File: src/rtl/mem_arb_pkg.sv
// Shared types and helpers for the unified memory port arbiter.
// Response source enum, full-strobe constant, word-address compare.
package mem_arb_pkg;

  typedef enum logic [1:0] {
    NONE,
    I,
    D,
    D_FWD
  } resp_src_t;

  localparam int AW_MAX = 64;
  localparam logic [7:0] STRB_FULL = 8'hFF;

  function automatic logic word_hit(
    input logic [AW_MAX-1:0] a,
    input logic [AW_MAX-1:0] b
  );
    return a[AW_MAX-1:2] == b[AW_MAX-1:2];
  endfunction

endpackage

File: src/rtl/mem_wr_buffer.sv
// One-entry posted store buffer with word-hit compare for load and fetch.
// Ports: load/drain controls, store bundle in, entry out, hit flags.
module mem_wr_buffer
  import mem_arb_pkg::*;
#(
  parameter int AW = 32,
  parameter int DW = 32,
  parameter int SW = DW / 8
) (
  input  logic          clk,
  input  logic          rst_n,
  input  logic          load,
  input  logic          drain,
  input  logic [AW-1:0] st_addr,
  input  logic [DW-1:0] st_data,
  input  logic [SW-1:0] st_strb,
  input  logic [AW-1:0] d_addr,
  input  logic [AW-1:0] i_addr,
  output logic          valid,
  output logic [AW-1:0] wb_addr,
  output logic [DW-1:0] wb_data,
  output logic [SW-1:0] wb_strb,
  output logic          d_hit,
  output logic          d_full,
  output logic          i_hit
);

  always_ff @(posedge clk or negedge rst_n) begin
    if (!rst_n) begin
      valid   <= 1'b0;
      wb_addr <= '0;
      wb_data <= '0;
      wb_strb <= '0;
    end else begin
      if (load) begin
        valid   <= 1'b1;
        wb_addr <= st_addr;
        wb_data <= st_data;
        wb_strb <= st_strb;
      end else if (drain) begin
        valid <= 1'b0;
      end
    end
  end

  assign d_hit = valid
    & word_hit(AW_MAX'(d_addr), AW_MAX'(wb_addr));
  assign i_hit = valid
    & word_hit(AW_MAX'(i_addr), AW_MAX'(wb_addr));
  assign d_full = d_hit
    & (wb_strb == STRB_FULL[SW-1:0]);

endmodule

File: src/rtl/mem_port_arbiter.sv
// Shares one sync SRAM port between fetch, load and store-buffer drain.
// Ports: i_* fetch, d_* load/store, m_* SRAM, wbuf_busy status.
module mem_port_arbiter
  import mem_arb_pkg::*;
#(
  parameter int AW = 32,
  parameter int DW = 32,
  parameter int STARVE_MAX = 4
) (
  input  logic            clk,
  input  logic            rst_n,
  input  logic            i_req,
  input  logic [AW-1:0]   i_addr,
  output logic            i_gnt,
  output logic            i_rvalid,
  output logic [DW-1:0]   i_rdata,
  input  logic            d_re,
  input  logic [AW-1:0]   d_raddr,
  output logic            d_rgnt,
  output logic            d_rvalid,
  output logic [DW-1:0]   d_rdata,
  input  logic            d_we,
  input  logic [AW-1:0]   d_waddr,
  input  logic [DW-1:0]   d_wdata,
  input  logic [DW/8-1:0] d_wstrb,
  output logic            d_wgnt,
  output logic            m_en,
  output logic [DW/8-1:0] m_we,
  output logic [AW-1:0]   m_addr,
  output logic [DW-1:0]   m_wdata,
  input  logic [DW-1:0]   m_rdata,
  output logic            wbuf_busy
);

  localparam int SW = DW / 8;
  localparam int CW = $clog2(STARVE_MAX + 1);

  logic          wb_valid;
  logic [AW-1:0] wb_addr;
  logic [DW-1:0] wb_data;
  logic [SW-1:0] wb_strb;
  logic          d_hit;
  logic          d_full;
  logic          i_hit;
  logic          drain;
  logic          fetch_port;
  logic          load_port;
  logic          force_drain;
  logic          starved;
  logic [CW-1:0] starve_cnt;
  resp_src_t     resp_src;
  logic          i_pend;
  logic [DW-1:0] fwd_data;

  mem_wr_buffer #(
    .AW(AW),
    .DW(DW)
  ) u_wbuf (
    .clk     (clk),
    .rst_n   (rst_n),
    .load    (d_wgnt),
    .drain   (drain),
    .st_addr (d_waddr),
    .st_data (d_wdata),
    .st_strb (d_wstrb),
    .d_addr  (d_raddr),
    .i_addr  (i_addr),
    .valid   (wb_valid),
    .wb_addr (wb_addr),
    .wb_data (wb_data),
    .wb_strb (wb_strb),
    .d_hit   (d_hit),
    .d_full  (d_full),
    .i_hit   (i_hit)
  );

  assign force_drain = (d_re & d_hit & ~d_full)
                     | (i_req & i_hit);
  assign starved = i_req
    & (starve_cnt == CW'(STARVE_MAX));

  // Idle drain holds off while a forwarded load
  // is being served so that cycle stays port-free.
  always_comb begin
    drain      = 1'b0;
    fetch_port = 1'b0;
    load_port  = 1'b0;
    if (force_drain) begin
      drain = 1'b1;
    end else if (starved) begin
      fetch_port = 1'b1;
    end else if (d_re && !d_hit) begin
      load_port = 1'b1;
    end else if (wb_valid && d_we) begin
      drain = 1'b1;
    end else if (i_req) begin
      fetch_port = 1'b1;
    end else if (wb_valid && !(d_re && d_full)) begin
      drain = 1'b1;
    end
  end

  assign i_gnt  = fetch_port;
  assign d_rgnt = load_port | (d_re & d_full);
  assign d_wgnt = d_we & (~wb_valid | drain);

  assign m_en    = drain | fetch_port | load_port;
  assign m_we    = drain ? wb_strb : '0;
  assign m_wdata = wb_data;
  always_comb begin
    m_addr = {d_raddr[AW-1:2], 2'b00};
    if (drain)
      m_addr = {wb_addr[AW-1:2], 2'b00};
    else if (fetch_port)
      m_addr = {i_addr[AW-1:2], 2'b00};
  end

  always_ff @(posedge clk or negedge rst_n) begin
    if (!rst_n) begin
      starve_cnt <= '0;
      resp_src   <= NONE;
      i_pend     <= 1'b0;
      fwd_data   <= '0;
    end else begin
      if (!i_req || i_gnt)
        starve_cnt <= '0;
      else if (starve_cnt != CW'(STARVE_MAX))
        starve_cnt <= starve_cnt + 1'b1;
      i_pend <= fetch_port;
      if (d_re && d_full) begin
        resp_src <= D_FWD;
        fwd_data <= wb_data;
      end else if (load_port) begin
        resp_src <= D;
      end else begin
        resp_src <= NONE;
      end
    end
  end

  assign wbuf_busy = wb_valid;
  assign i_rvalid  = i_pend;
  assign i_rdata   = i_pend ? m_rdata : '0;
  assign d_rvalid  = (resp_src == D)
                   | (resp_src == D_FWD);
  always_comb begin
    d_rdata = '0;
    unique case (1'b1)
      resp_src == D:     d_rdata = m_rdata;
      resp_src == D_FWD: d_rdata = fwd_data;
      default:           d_rdata = '0;
    endcase
  end

endmodule

File: config.mk
export PLATFORM = ihp-sg13g2
export DESIGN_NAME = mem_port_arbiter
export DESIGN_NICKNAME = d
export VERILOG_FILES = /design/src/rtl/mem_arb_pkg.sv /design/src/rtl/mem_wr_buffer.sv /design/src/rtl/mem_port_arbiter.sv
export SDC_FILE = /design/constraint.sdc
export NUM_CORES = 1
export LEC_CHECK = 0
export ABC_CLOCK_PERIOD_IN_PS = 2300
export BUFFER_PORTS_ARGS = -buffer_cell sg13g2_buf_2
export CORE_AREA = 20 20 231 234
export CTS_CLUSTER_SIZE = 4
export DETAILED_ROUTE_END_ITERATION = 8
export DIE_AREA = 0 0 251 254
export MAX_ROUTING_LAYER = Metal4
export PLACE_DENSITY = 0.68
export SETUP_SLACK_MARGIN = 0.15
export SLEW_MARGIN = 20
export SYNTH_ARGS = -nofsm -noshare
export SYNTH_HDL_FRONTEND = slang
export SYNTH_SLANG_ARGS = --single-unit
File: constraint.sdc
create_clock -name clk -period 2.3 [get_ports clk]
set_clock_uncertainty 0.2 [all_clocks]
set_input_delay 0.345 -clock clk [delete_from_list [all_inputs] [get_ports clk]]
set_output_delay 0.345 -clock clk [all_outputs]
set_load 0.01 [all_outputs]
==> run metrics, run 1 <==
Sum Neg Setup Slack=-15.88 ns; Crit. End Element=flip-flop; CP top delay family=buffers and inverters; R2R cell count=26; Yosys top cell by area=dfrbpq_1; placer congestion estimate=0.736; Max VDD drop=8.09 mV; n_diodes=0; Ys Warns=1; cts bufs inserted=17; WL final=66600 um; synthesized instance count=1425; r2r setup slk=-0.55 ns; required time worst endpoint=2.27 ns; Well Taps=0; Static Leak=1290 nW; number of max-cap violations=0; highest-delay cell along the critical path=or4_1; Routed WL per cell=32.6 um; post-synth cell types=31; Iter 0 DRT Violations=1301; PwrDens=251 nW/um2; H-tree levels=4; Detail Placement HPWL=49200 um; # setup viols final=104; Critical Path Fanout Max=3; relative slew slack=86.0%; placed insts=1845; CP Buf/Inv Count=22; via count=13900; clk root buf=buf_8; CTS Hold Bufs=0; RSZ-0062 raised after global routing=true; first-pass GRT wire length=95600 um; fin crit share=124%; syn_area_per_cell=13.8 um2; DRC=0; dominant synthesized flop cell=dfrbpq_1; ranking of synthesized cells by area=dfrbpq_1, mux2_1, nand4_1; CP dominant cell by count=buf_1; initial antenna violation count=0; Worst R2R End=resp_src[0]; die outline area=63800 um2; Clock Sinks=105; Tmin final=2.85 ns; hold path start=i_req; flops & latches, synth=105; Critical Path Source Type=flip-flop; Final Hold Vio Count=0; total grt overflow=0; area of the multi-input gates=12400 um2; Post-layout nets=2210; Fillers=2283; # port buffers=299; total power=6.68 mW; vias per std cell=6.81; critical path's largest stage delay=0.27 ns; clock tree buffer depth=2; vias in the first global route=13300; Die W=251 um; CTS tree=built; height of the die=254 um; sequential-to-total area share from yosys stat=26.1%; Least-Margin Pin Slew=0.352 ns; initial core utilization=44.9%; Non-Filler Instances=2046; I/O pin cnt=308; failing checks=max-fanout violations, negative setup slack; largest net degree at the start of global routing=17; critical path type=flip-flop to flip-flop; fmax=351 MHz; Slew Limit Fails=0; max-fanout violation count=1; Hold Crit Depth=4; Area Growth Syn to Fin=35.5%; DRT antenna net count=0; worst path arrival time=2.82 ns; ratio of cells with drive above 1 in the final layout=23.4%; top-area cell type share of the netlist area=26.1%; Worst Hold End=starve_cnt[2]; First-pass DRT Iterations=5; Hold WC Path Type=input pin to flip-flop; Worst-path clk slew=0.03 ns; RR Startpoint=u_wbuf.wb_addr[27]; Row Count=55; mapped cell area=19700 um2; register area=5190 um2; final setup margin=-0.553 ns; run status=finished with violations; Clock Latency Late Sink=0.31 ns; placeable core area=43800 um2; Worst Hold Slack=0.0961 ns; all-layer global routing usage=17.8%
## stage by stage
step	util, %	cell area (um2)	worst slack (ns)
2_1_floorplan	-	19700	0.219
3_3_place_gp	52.6	23000	-0.0656
3_5_place_dp	52.6	23000	-0.0723
4_1_cts	57.2	25100	-0.107
5_1_grt	60.9	26700	-0.577
6_report	60.9	26700	-0.553
## how the worst max path moves through the flow
| stage | slack (ns) | to | depth (start not counted) | start |
|---|---|---|---|---|
| 2_1_floorplan | 0.22 | m_addr[10] | 10 | d_raddr[23] |
| 3_3_place_gp | -0.07 | u_wbuf.wb_data[23] | 12 | d_raddr[23] |
| 3_5_place_dp | -0.07 | u_wbuf.wb_data[9] | 10 | d_raddr[23] |
| 4_1_cts | -0.11 | m_addr[6] | 9 | u_wbuf.wb_addr[23] |
| 5_1_grt | -0.58 | resp_src[0] | 27 | u_wbuf.wb_addr[24] |
| 6_report | -0.55 | resp_src[0] | 26 | u_wbuf.wb_addr[27] |
## where the power goes
group	internal, mW	switching, mW
clock network	1.05	0.570
registers	2.75	0.190
logic	1.09	1.03
## registers in the layout, indices dropped and copies added, names as in the netlist
name and cells:
u_wbuf.valid 1, starve_cnt 3, resp_src 2, u_wbuf.wb_addr 30, u_wbuf.wb_data 32, u_wbuf.wb_strb 4, i_rvalid 1, fwd_data 32
## cells in the final DEF, fill, tap and decap left out, drive strengths merged, types with 4 or more instances in the layout
master	netlist	final
mux2	94	94
xor2	39	39
inv	5	12
xnor2	24	24
nor2b	35	35
a221oi	67	67
nand4	141	141
nor2	6	6
and3	98	98
and2	132	132
a22oi	30	30
o21ai	99	99
nor3	4	4
nor4	12	12
and4	5	5
nand3	134	134
nand2	106	106
a21oi	6	6
or3	66	66
dfrbpq	105	105
buf	210	823
## per-layer routing
layer	vias to the layer above	wire length, um	track usage [%]	share of wire, %
Metal1	6523	-	-	-
Metal5	-	0	-	0
Metal4	0	7320	1.99	11
Metal3	1075	29300	20.5	44
Metal2	6333	30000	30.3	45
## cell families (layout without fill, tap and decap cells)
family                 count (synthesis)  count (layout)  share of synthesized area [%]
multiplexers                          94              94                           8.67
buffers and inverters                215             835                           10.9
flip-flops                           105             105                           26.1
other                                  1               2                         0.0369
AND/OR/NAND/NOR                      743             743                           38.0
XOR/XNOR                              63              63                           4.65
AO/OA/AOI/OAI                        204             204                           11.6
## tightest hold or removal path: stages
cell,delay (ns)
buf_2,0.08
buf_1,0.08
nand2_1,0.04
a21oi_1,0.03
## cells in the mapped netlist (6+ instances only)
| library cell | number |
|---|---|
| nor2_1 | 6 |
| o21ai_1 | 99 |
| buf_1 | 135 |
| nand3_1 | 134 |
| xor2_1 | 39 |
| and3_1 | 98 |
| buf_2 | 38 |
| mux2_1 | 94 |
| a22oi_1 | 30 |
| xnor2_1 | 24 |
| a221oi_1 | 67 |
| nor2b_1 | 35 |
| buf_8 | 19 |
| or3_1 | 66 |
| nand2_1 | 106 |
| nand4_1 | 141 |
| nor4_1 | 10 |
| dfrbpq_1 | 105 |
| and2_1 | 132 |
| a21oi_1 | 6 |
| buf_4 | 15 |
## final cells by class
class                      instances  area share (%)
clock buffer                      17            2.81
clock inverter                     7           0.143
inverter                           5           0.102
multi-input combinational       1104            46.6
sequential                       105            19.5
tie                                2          0.0544
timing repair buffer             806            30.8
## timing repair
item / CTS / global route
setup buffers: 144 / 33
gates cloned: 0 / 0
gates resized for setup: 47 / 124
setup endpoints to repair: 102 / 134
pin swaps: 37 / 151
Power figures use the tool's default switching activity.
==> run 2, diff against run 1 <==
- CORE_AREA: 20 20 231 234 -> 20 20 291 186
- DIE_AREA: 0 0 251 254 -> 0 0 311 206
==> run 2 against run 1 <==
  * The run still ends with max-fanout violations, negative setup slack unresolved
  * Register-to-register slack improved by 0.30 ns
  * Final area fell by 0.82%
  * Sequential power about the same
  * Largest cell class unchanged
  * Clock power about the same
  * Total power decreased by 3.1%
  * Core utilization is 0.77 points lower
  * Via count decreased by 3.4%
  * Largest power group unchanged
  * Hold slack worse by 0.055 ns
  * Setup slack gained 0.26 ns
==> run metrics, run 2 (synthesized netlist as in run 1, its figures left out) <==
fmax=386 MHz; Non-Filler Instances=1984; dpl ws=-0.142 ns; Routed WL per cell=33.3 um; run status=finished with violations; Row Count=43; Clock Latency Late Sink=0.30 ns; Hold WC Path Type=input pin to flip-flop; Die W=311 um; total power=6.48 mW; CP endpoint=m_addr[25]; placer congestion estimate=0.775; relative slew slack=88.7%; commonest non-fill, non-tap cell in the layout=buf_2; Slew Limit Fails=0; H-tree levels=4; Crit. End Element=output port; initial core utilization=44.7%; total grt overflow=0; vias per std cell=6.78; n_diodes=0; Post-layout nets=2148; worst path arrival time=2.05 ns; Least-Margin Pin Slew=0.284 ns; r2r setup slk=-0.25 ns; Iter 0 DRT Violations=1344; die outline area=64100 um2; all-layer global routing usage=17.7%; largest net degree at the start of global routing=17; Critical Path Fanout Max=6; CTS Hold Bufs=0; final setup margin=-0.293 ns; RR Startpoint=u_wbuf.wb_addr[27]; initial antenna violation count=0; Clock Sinks=105; clock tree buffer depth=2; Worst-path clk slew=0.03 ns; Final Hold Vio Count=0; vias in the first global route=13200; required time worst endpoint=1.75 ns; number of max-cap violations=0; Tmin final=2.59 ns; fin crit share=113%; top sig layer=Metal4; Well Taps=0; # setup viols final=106; R2R cell count=21; commonest non-fill, non-tap cells in the layout=buf_2, buf_1, nand4_1; cts bufs inserted=17; CTS tree=built; DRT antenna net count=0; routed wl Metal4=3880 um; first-pass GRT wire length=96000 um; Worst R2R End=starve_cnt[2]; Detail Placement HPWL=52600 um; DRC=0; WL final=66100 um; via count=13500; height of the die=206 um; Critical Path Source Type=flip-flop; I/O pin cnt=308; max-fanout violation count=1; placeable core area=44000 um2; Static Leak=1310 nW; RSZ-0062 raised after global routing=true; placed insts=1850; failing checks=max-fanout violations, negative setup slack; Sum Neg Setup Slack=-12.84 ns; Top Registers=fwd_data x32, u_wbuf.wb_data x32, u_wbuf.wb_addr x30; critical path type=flip-flop to output port; launching element of the worst setup path=u_wbuf.wb_addr[27]; # port buffers=299; First-pass DRT Iterations=8; Metal3 routed WL=33300 um; PwrDens=245 nW/um2; DRT Metal2 WL=29000 um; ratio of cells with drive above 1 in the final layout=24.2%; clk root buf=buf_8; Max VDD drop=7.79 mV; Area Growth Syn to Fin=34.4%
run 2: cell count changes in the layout (fill, tap and decap cells not counted), sizes merged:
cell,delta
buf,-62
run 2: metal layers:
metal	vias up	GRT usage, %
Metal1	6410	-
Metal2	6256	28.0
Metal3	789	23.2
Metal4	0	0.291
Metal5	-	-
run 2: cell type report:
| class | instances | area [um2] |
|---|---|---|
| flip-flops and latches | 105 | 5190 |
| repair buffers | 744 | 8010 |
| fillers | 2342 | 17600 |
| inverters | 5 | 27.2 |
| clock inverters | 7 | 38.1 |
| clock buffers | 17 | 749 |
| multi-input cells | 1104 | 12400 |
| tie cells | 2 | 14.5 |
run 2: worst min path at each step:
stage	startpoint	endpoint	slack, ns	depth (start not counted)
after global routing	i_req	starve_cnt[1]	0.03	3
after floorplan	fwd_data[22]	fwd_data[22]	0.1	1
final	i_req	starve_cnt[1]	0.04	3
after CTS	i_req	starve_cnt[1]	0.02	3
after global placement	fwd_data[13]	fwd_data[13]	0.11	1
after detailed placement	fwd_data[20]	fwd_data[20]	0.11	1
run 2: critical path: stages, from the launching register on:
cell	delay, ns
dfrbpq_1	0.24
xnor2_1	0.15
nand4_1	0.18
or4_1	0.29
o21ai_1	0.15
buf_1	0.11
a221oi_1	0.12
buf_4	0.16
buf_1	0.08
mux2_1	0.16
buf_2	0.11
run 2: per-stage QoR:
| step | hold WS (ns) | cell area (um2) | utilization [%] |
|---|---|---|---|
| floorplan | 0.0992 | 19700 | - |
| global placement | 0.112 | 23000 | 52.4 |
| detailed placement | 0.112 | 23000 | 52.4 |
| CTS | 0.0181 | 25700 | 58.5 |
| global route | 0.0285 | 26400 | 60.1 |
| finish | 0.0410 | 26400 | 60.1 |
run 2: power by group:
part	internal (mW)	total, mW	switching [mW]
registers	2.75	2.97	0.221
logic	0.972	1.88	0.912
clock network	1.05	1.62	0.572
run 2: repair_timing:
item                                    4_1_cts  5_1_grt
setup buffers                                76       34
pin swaps                                   158       35
resized for setup                           147       44
endpoints found under the setup margin      118      137
==> run 3, diff against run 2 <==
- CORE_AREA: 20 20 291 186 -> 20 20 222 145
- DIE_AREA: 0 0 311 206 -> 0 0 242 165
- PLACE_DENSITY: 0.68 -> 0.76
- SYNTH_HIERARCHICAL: unset -> 1
==> run 3 against run 2 <==
  * Critical endpoint is now starve_cnt[0]
  * The run still ends with max-fanout violations, negative setup slack unresolved
  * Total power is 25% higher
  * Hold slack worse by 0.0025 ns
  * Critical path depth is 15 higher
  * Die area is 38% lower
  * Synthesized cell count is 61% lower
  * Highest routed layer unchanged
  * Global-route usage is 2.7 points lower
  * Non-clock buffer count is 243 lower
  * Clock power is 2% lower
  * Sequential power is 22% higher
  * Sequential share of layout area is 11 points higher
  * Via count is 57% lower
==> run metrics, run 3 <==
fmax=372 MHz; Clock Sinks=105; vias per std cell=5.62; CTS Hold Bufs=0; Least-Margin Pin Slew=0.243 ns; cts bufs inserted=17; CTS tree=built; number of max-cap violations=0; First-pass DRT Iterations=4; Static Leak=632 nW; initial antenna violation count=0; Final Hold Vio Count=0; Hold WC Path Type=input pin to flip-flop; vias in the first global route=6255; Fillers=1130; DRT antenna net count=0; # setup viols final=105; Tmin final=2.69 ns; Post-layout nets=1202; Slew Limit Fails=0; Iter 0 DRT Violations=258; H-tree levels=4; I/O pin cnt=308; first-pass GRT wire length=47900 um; commonest non-fill, non-tap cells in the layout=buf_2, buf_1, mux2_1; placeable core area=24400 um2; Non-Filler Instances=1038; critical path type=flip-flop to flip-flop; Crit. End Element=flip-flop; height of the die=165 um; failing checks=max-fanout violations, negative setup slack; fin crit share=117%; post-route cell area=16800 um2; synthesized instance count=551; initial core utilization=44.2%; placer congestion estimate=0.753; final setup margin=-0.385 ns; die outline area=39900 um2; relative slew slack=90.3%; Area Growth Syn to Fin=56.5%; # port buffers=299; Well Taps=0; Routed WL per cell=32.0 um; Top Registers=fwd_data x32, u_wbuf/wb_data x32, u_wbuf/wb_addr x30; commonest non-fill, non-tap cell in the layout=buf_2; Clock Latency Late Sink=0.29 ns; WL final=33200 um; run status=finished with violations; CP top delay family=buffers and inverters; worst path arrival time=2.66 ns; total grt overflow=0; RSZ-0062 raised after global routing=true; mapped cell area=10800 um2; Ys Warns=4; Critical Path Fanout Max=2; Worst-path clk slew=0.03 ns; highest-delay cell along the critical path=dfrbpq_1; PwrDens=481 nW/um2; Critical Path Source Type=flip-flop; DRC=0; max-fanout violation count=1; ratio of cells with drive above 1 in the final layout=42.5%; required time worst endpoint=2.28 ns; register area=5150 um2; area post-placement=14700 um2; n_diodes=0; CP dominant cell by count=buf_1; clk root buf=buf_8; largest net degree at the start of global routing=17; area of the multi-input gates=5470 um2; Detail Placement HPWL=26700 um; CP Buf/Inv Count=17; Die W=242 um; Max VDD drop=12.6 mV; all-layer global routing usage=15.0%; critical path's largest stage delay=0.20 ns; placed insts=968; syn_area_per_cell=19.5 um2; clock tree buffer depth=2; Row Count=32; via count=5834
## run 3: cell count changes in the layout (fill, tap and decap cells not counted), moves of 67 or more
cell / change
buf_1: -184
nand4_1: -134
nand3_1: -133
nand2_1: -103
and3_1: -97
o21ai_1: -96
and2_1: -67
## run 3: worst reg2reg max path: cells and delay by family, from the launching register on
family                 cells  stage delay, ns
AND/OR/NAND/NOR            7            0.80
XOR/XNOR                   1            0.12
flip-flops                 1            0.20
buffers and inverters     17            1.25
## run 3: what timing repair did
action	4_1_cts	5_1_grt
endpoints found under the hold margin	0	0
endpoints found under the setup margin	118	125
setup buffers	32	14
resized for setup	80	32
pin swaps	54	14
## run 3: per-stage QoR
stage	util (%)	total power [mW]	TNS, ns	hold slack (ns)	worst slack [ns]
2_1_floorplan	-	4.82	0	0.0990	0.119
3_3_place_gp	60.3	5.94	-19.84	0.108	-0.225
3_5_place_dp	60.3	5.98	-20.58	0.111	-0.259
4_1_cts	67.7	7.94	-8.15	0.0171	-0.260
5_1_grt	69.1	8.43	-31.10	0.0112	-0.480
6_report	69.1	8.10	-15.91	0.0385	-0.385
## run 3: routing by layer
layer   vias to the layer above  routed length [um]  GRT usage, %
Metal1                     2985                   -             -
Metal4                        0                 861         0.124
Metal2                     2711               17600          26.9
Metal3                      138               14700          17.3
Metal5                        -                   0             -
## run 3: cell type report
| type | count | area share [%] |
|---|---|---|
| Clock buffer | 17 | 4.45 |
| Inverter | 6 | 0.205 |
| Clock inverter | 7 | 0.226 |
| Multi-Input combinational cell | 400 | 32.5 |
| Tie cell | 2 | 0.0862 |
| Timing Repair Buffer | 501 | 32.0 |
| Sequential cell | 105 | 30.6 |
## run 3: final timing paths
path	startpoint	to	slack, ns	depth (start not counted)
setup / recovery	u_wbuf/wb_addr[15]	starve_cnt[0]	-0.39	25
hold / removal	d_waddr[7]	u_wbuf/wb_addr[7]	0.04	2
setup reg to reg	u_wbuf/wb_addr[15]	starve_cnt[0]	-0.39	25
hold reg to reg	fwd_data[17]	fwd_data[17]	0.12	1
max in group asynchronous	rst_n	u_wbuf/wb_addr[2]	1.27	4
min in group asynchronous	rst_n	u_wbuf/wb_addr[27]	0.10	1
## run 3: power by group
| group | internal (mW) | switching, mW |
|---|---|---|
| Sequential | 3.28 | 0.334 |
| Clock | 1.05 | 0.534 |
| Combinational | 1.69 | 1.21 |
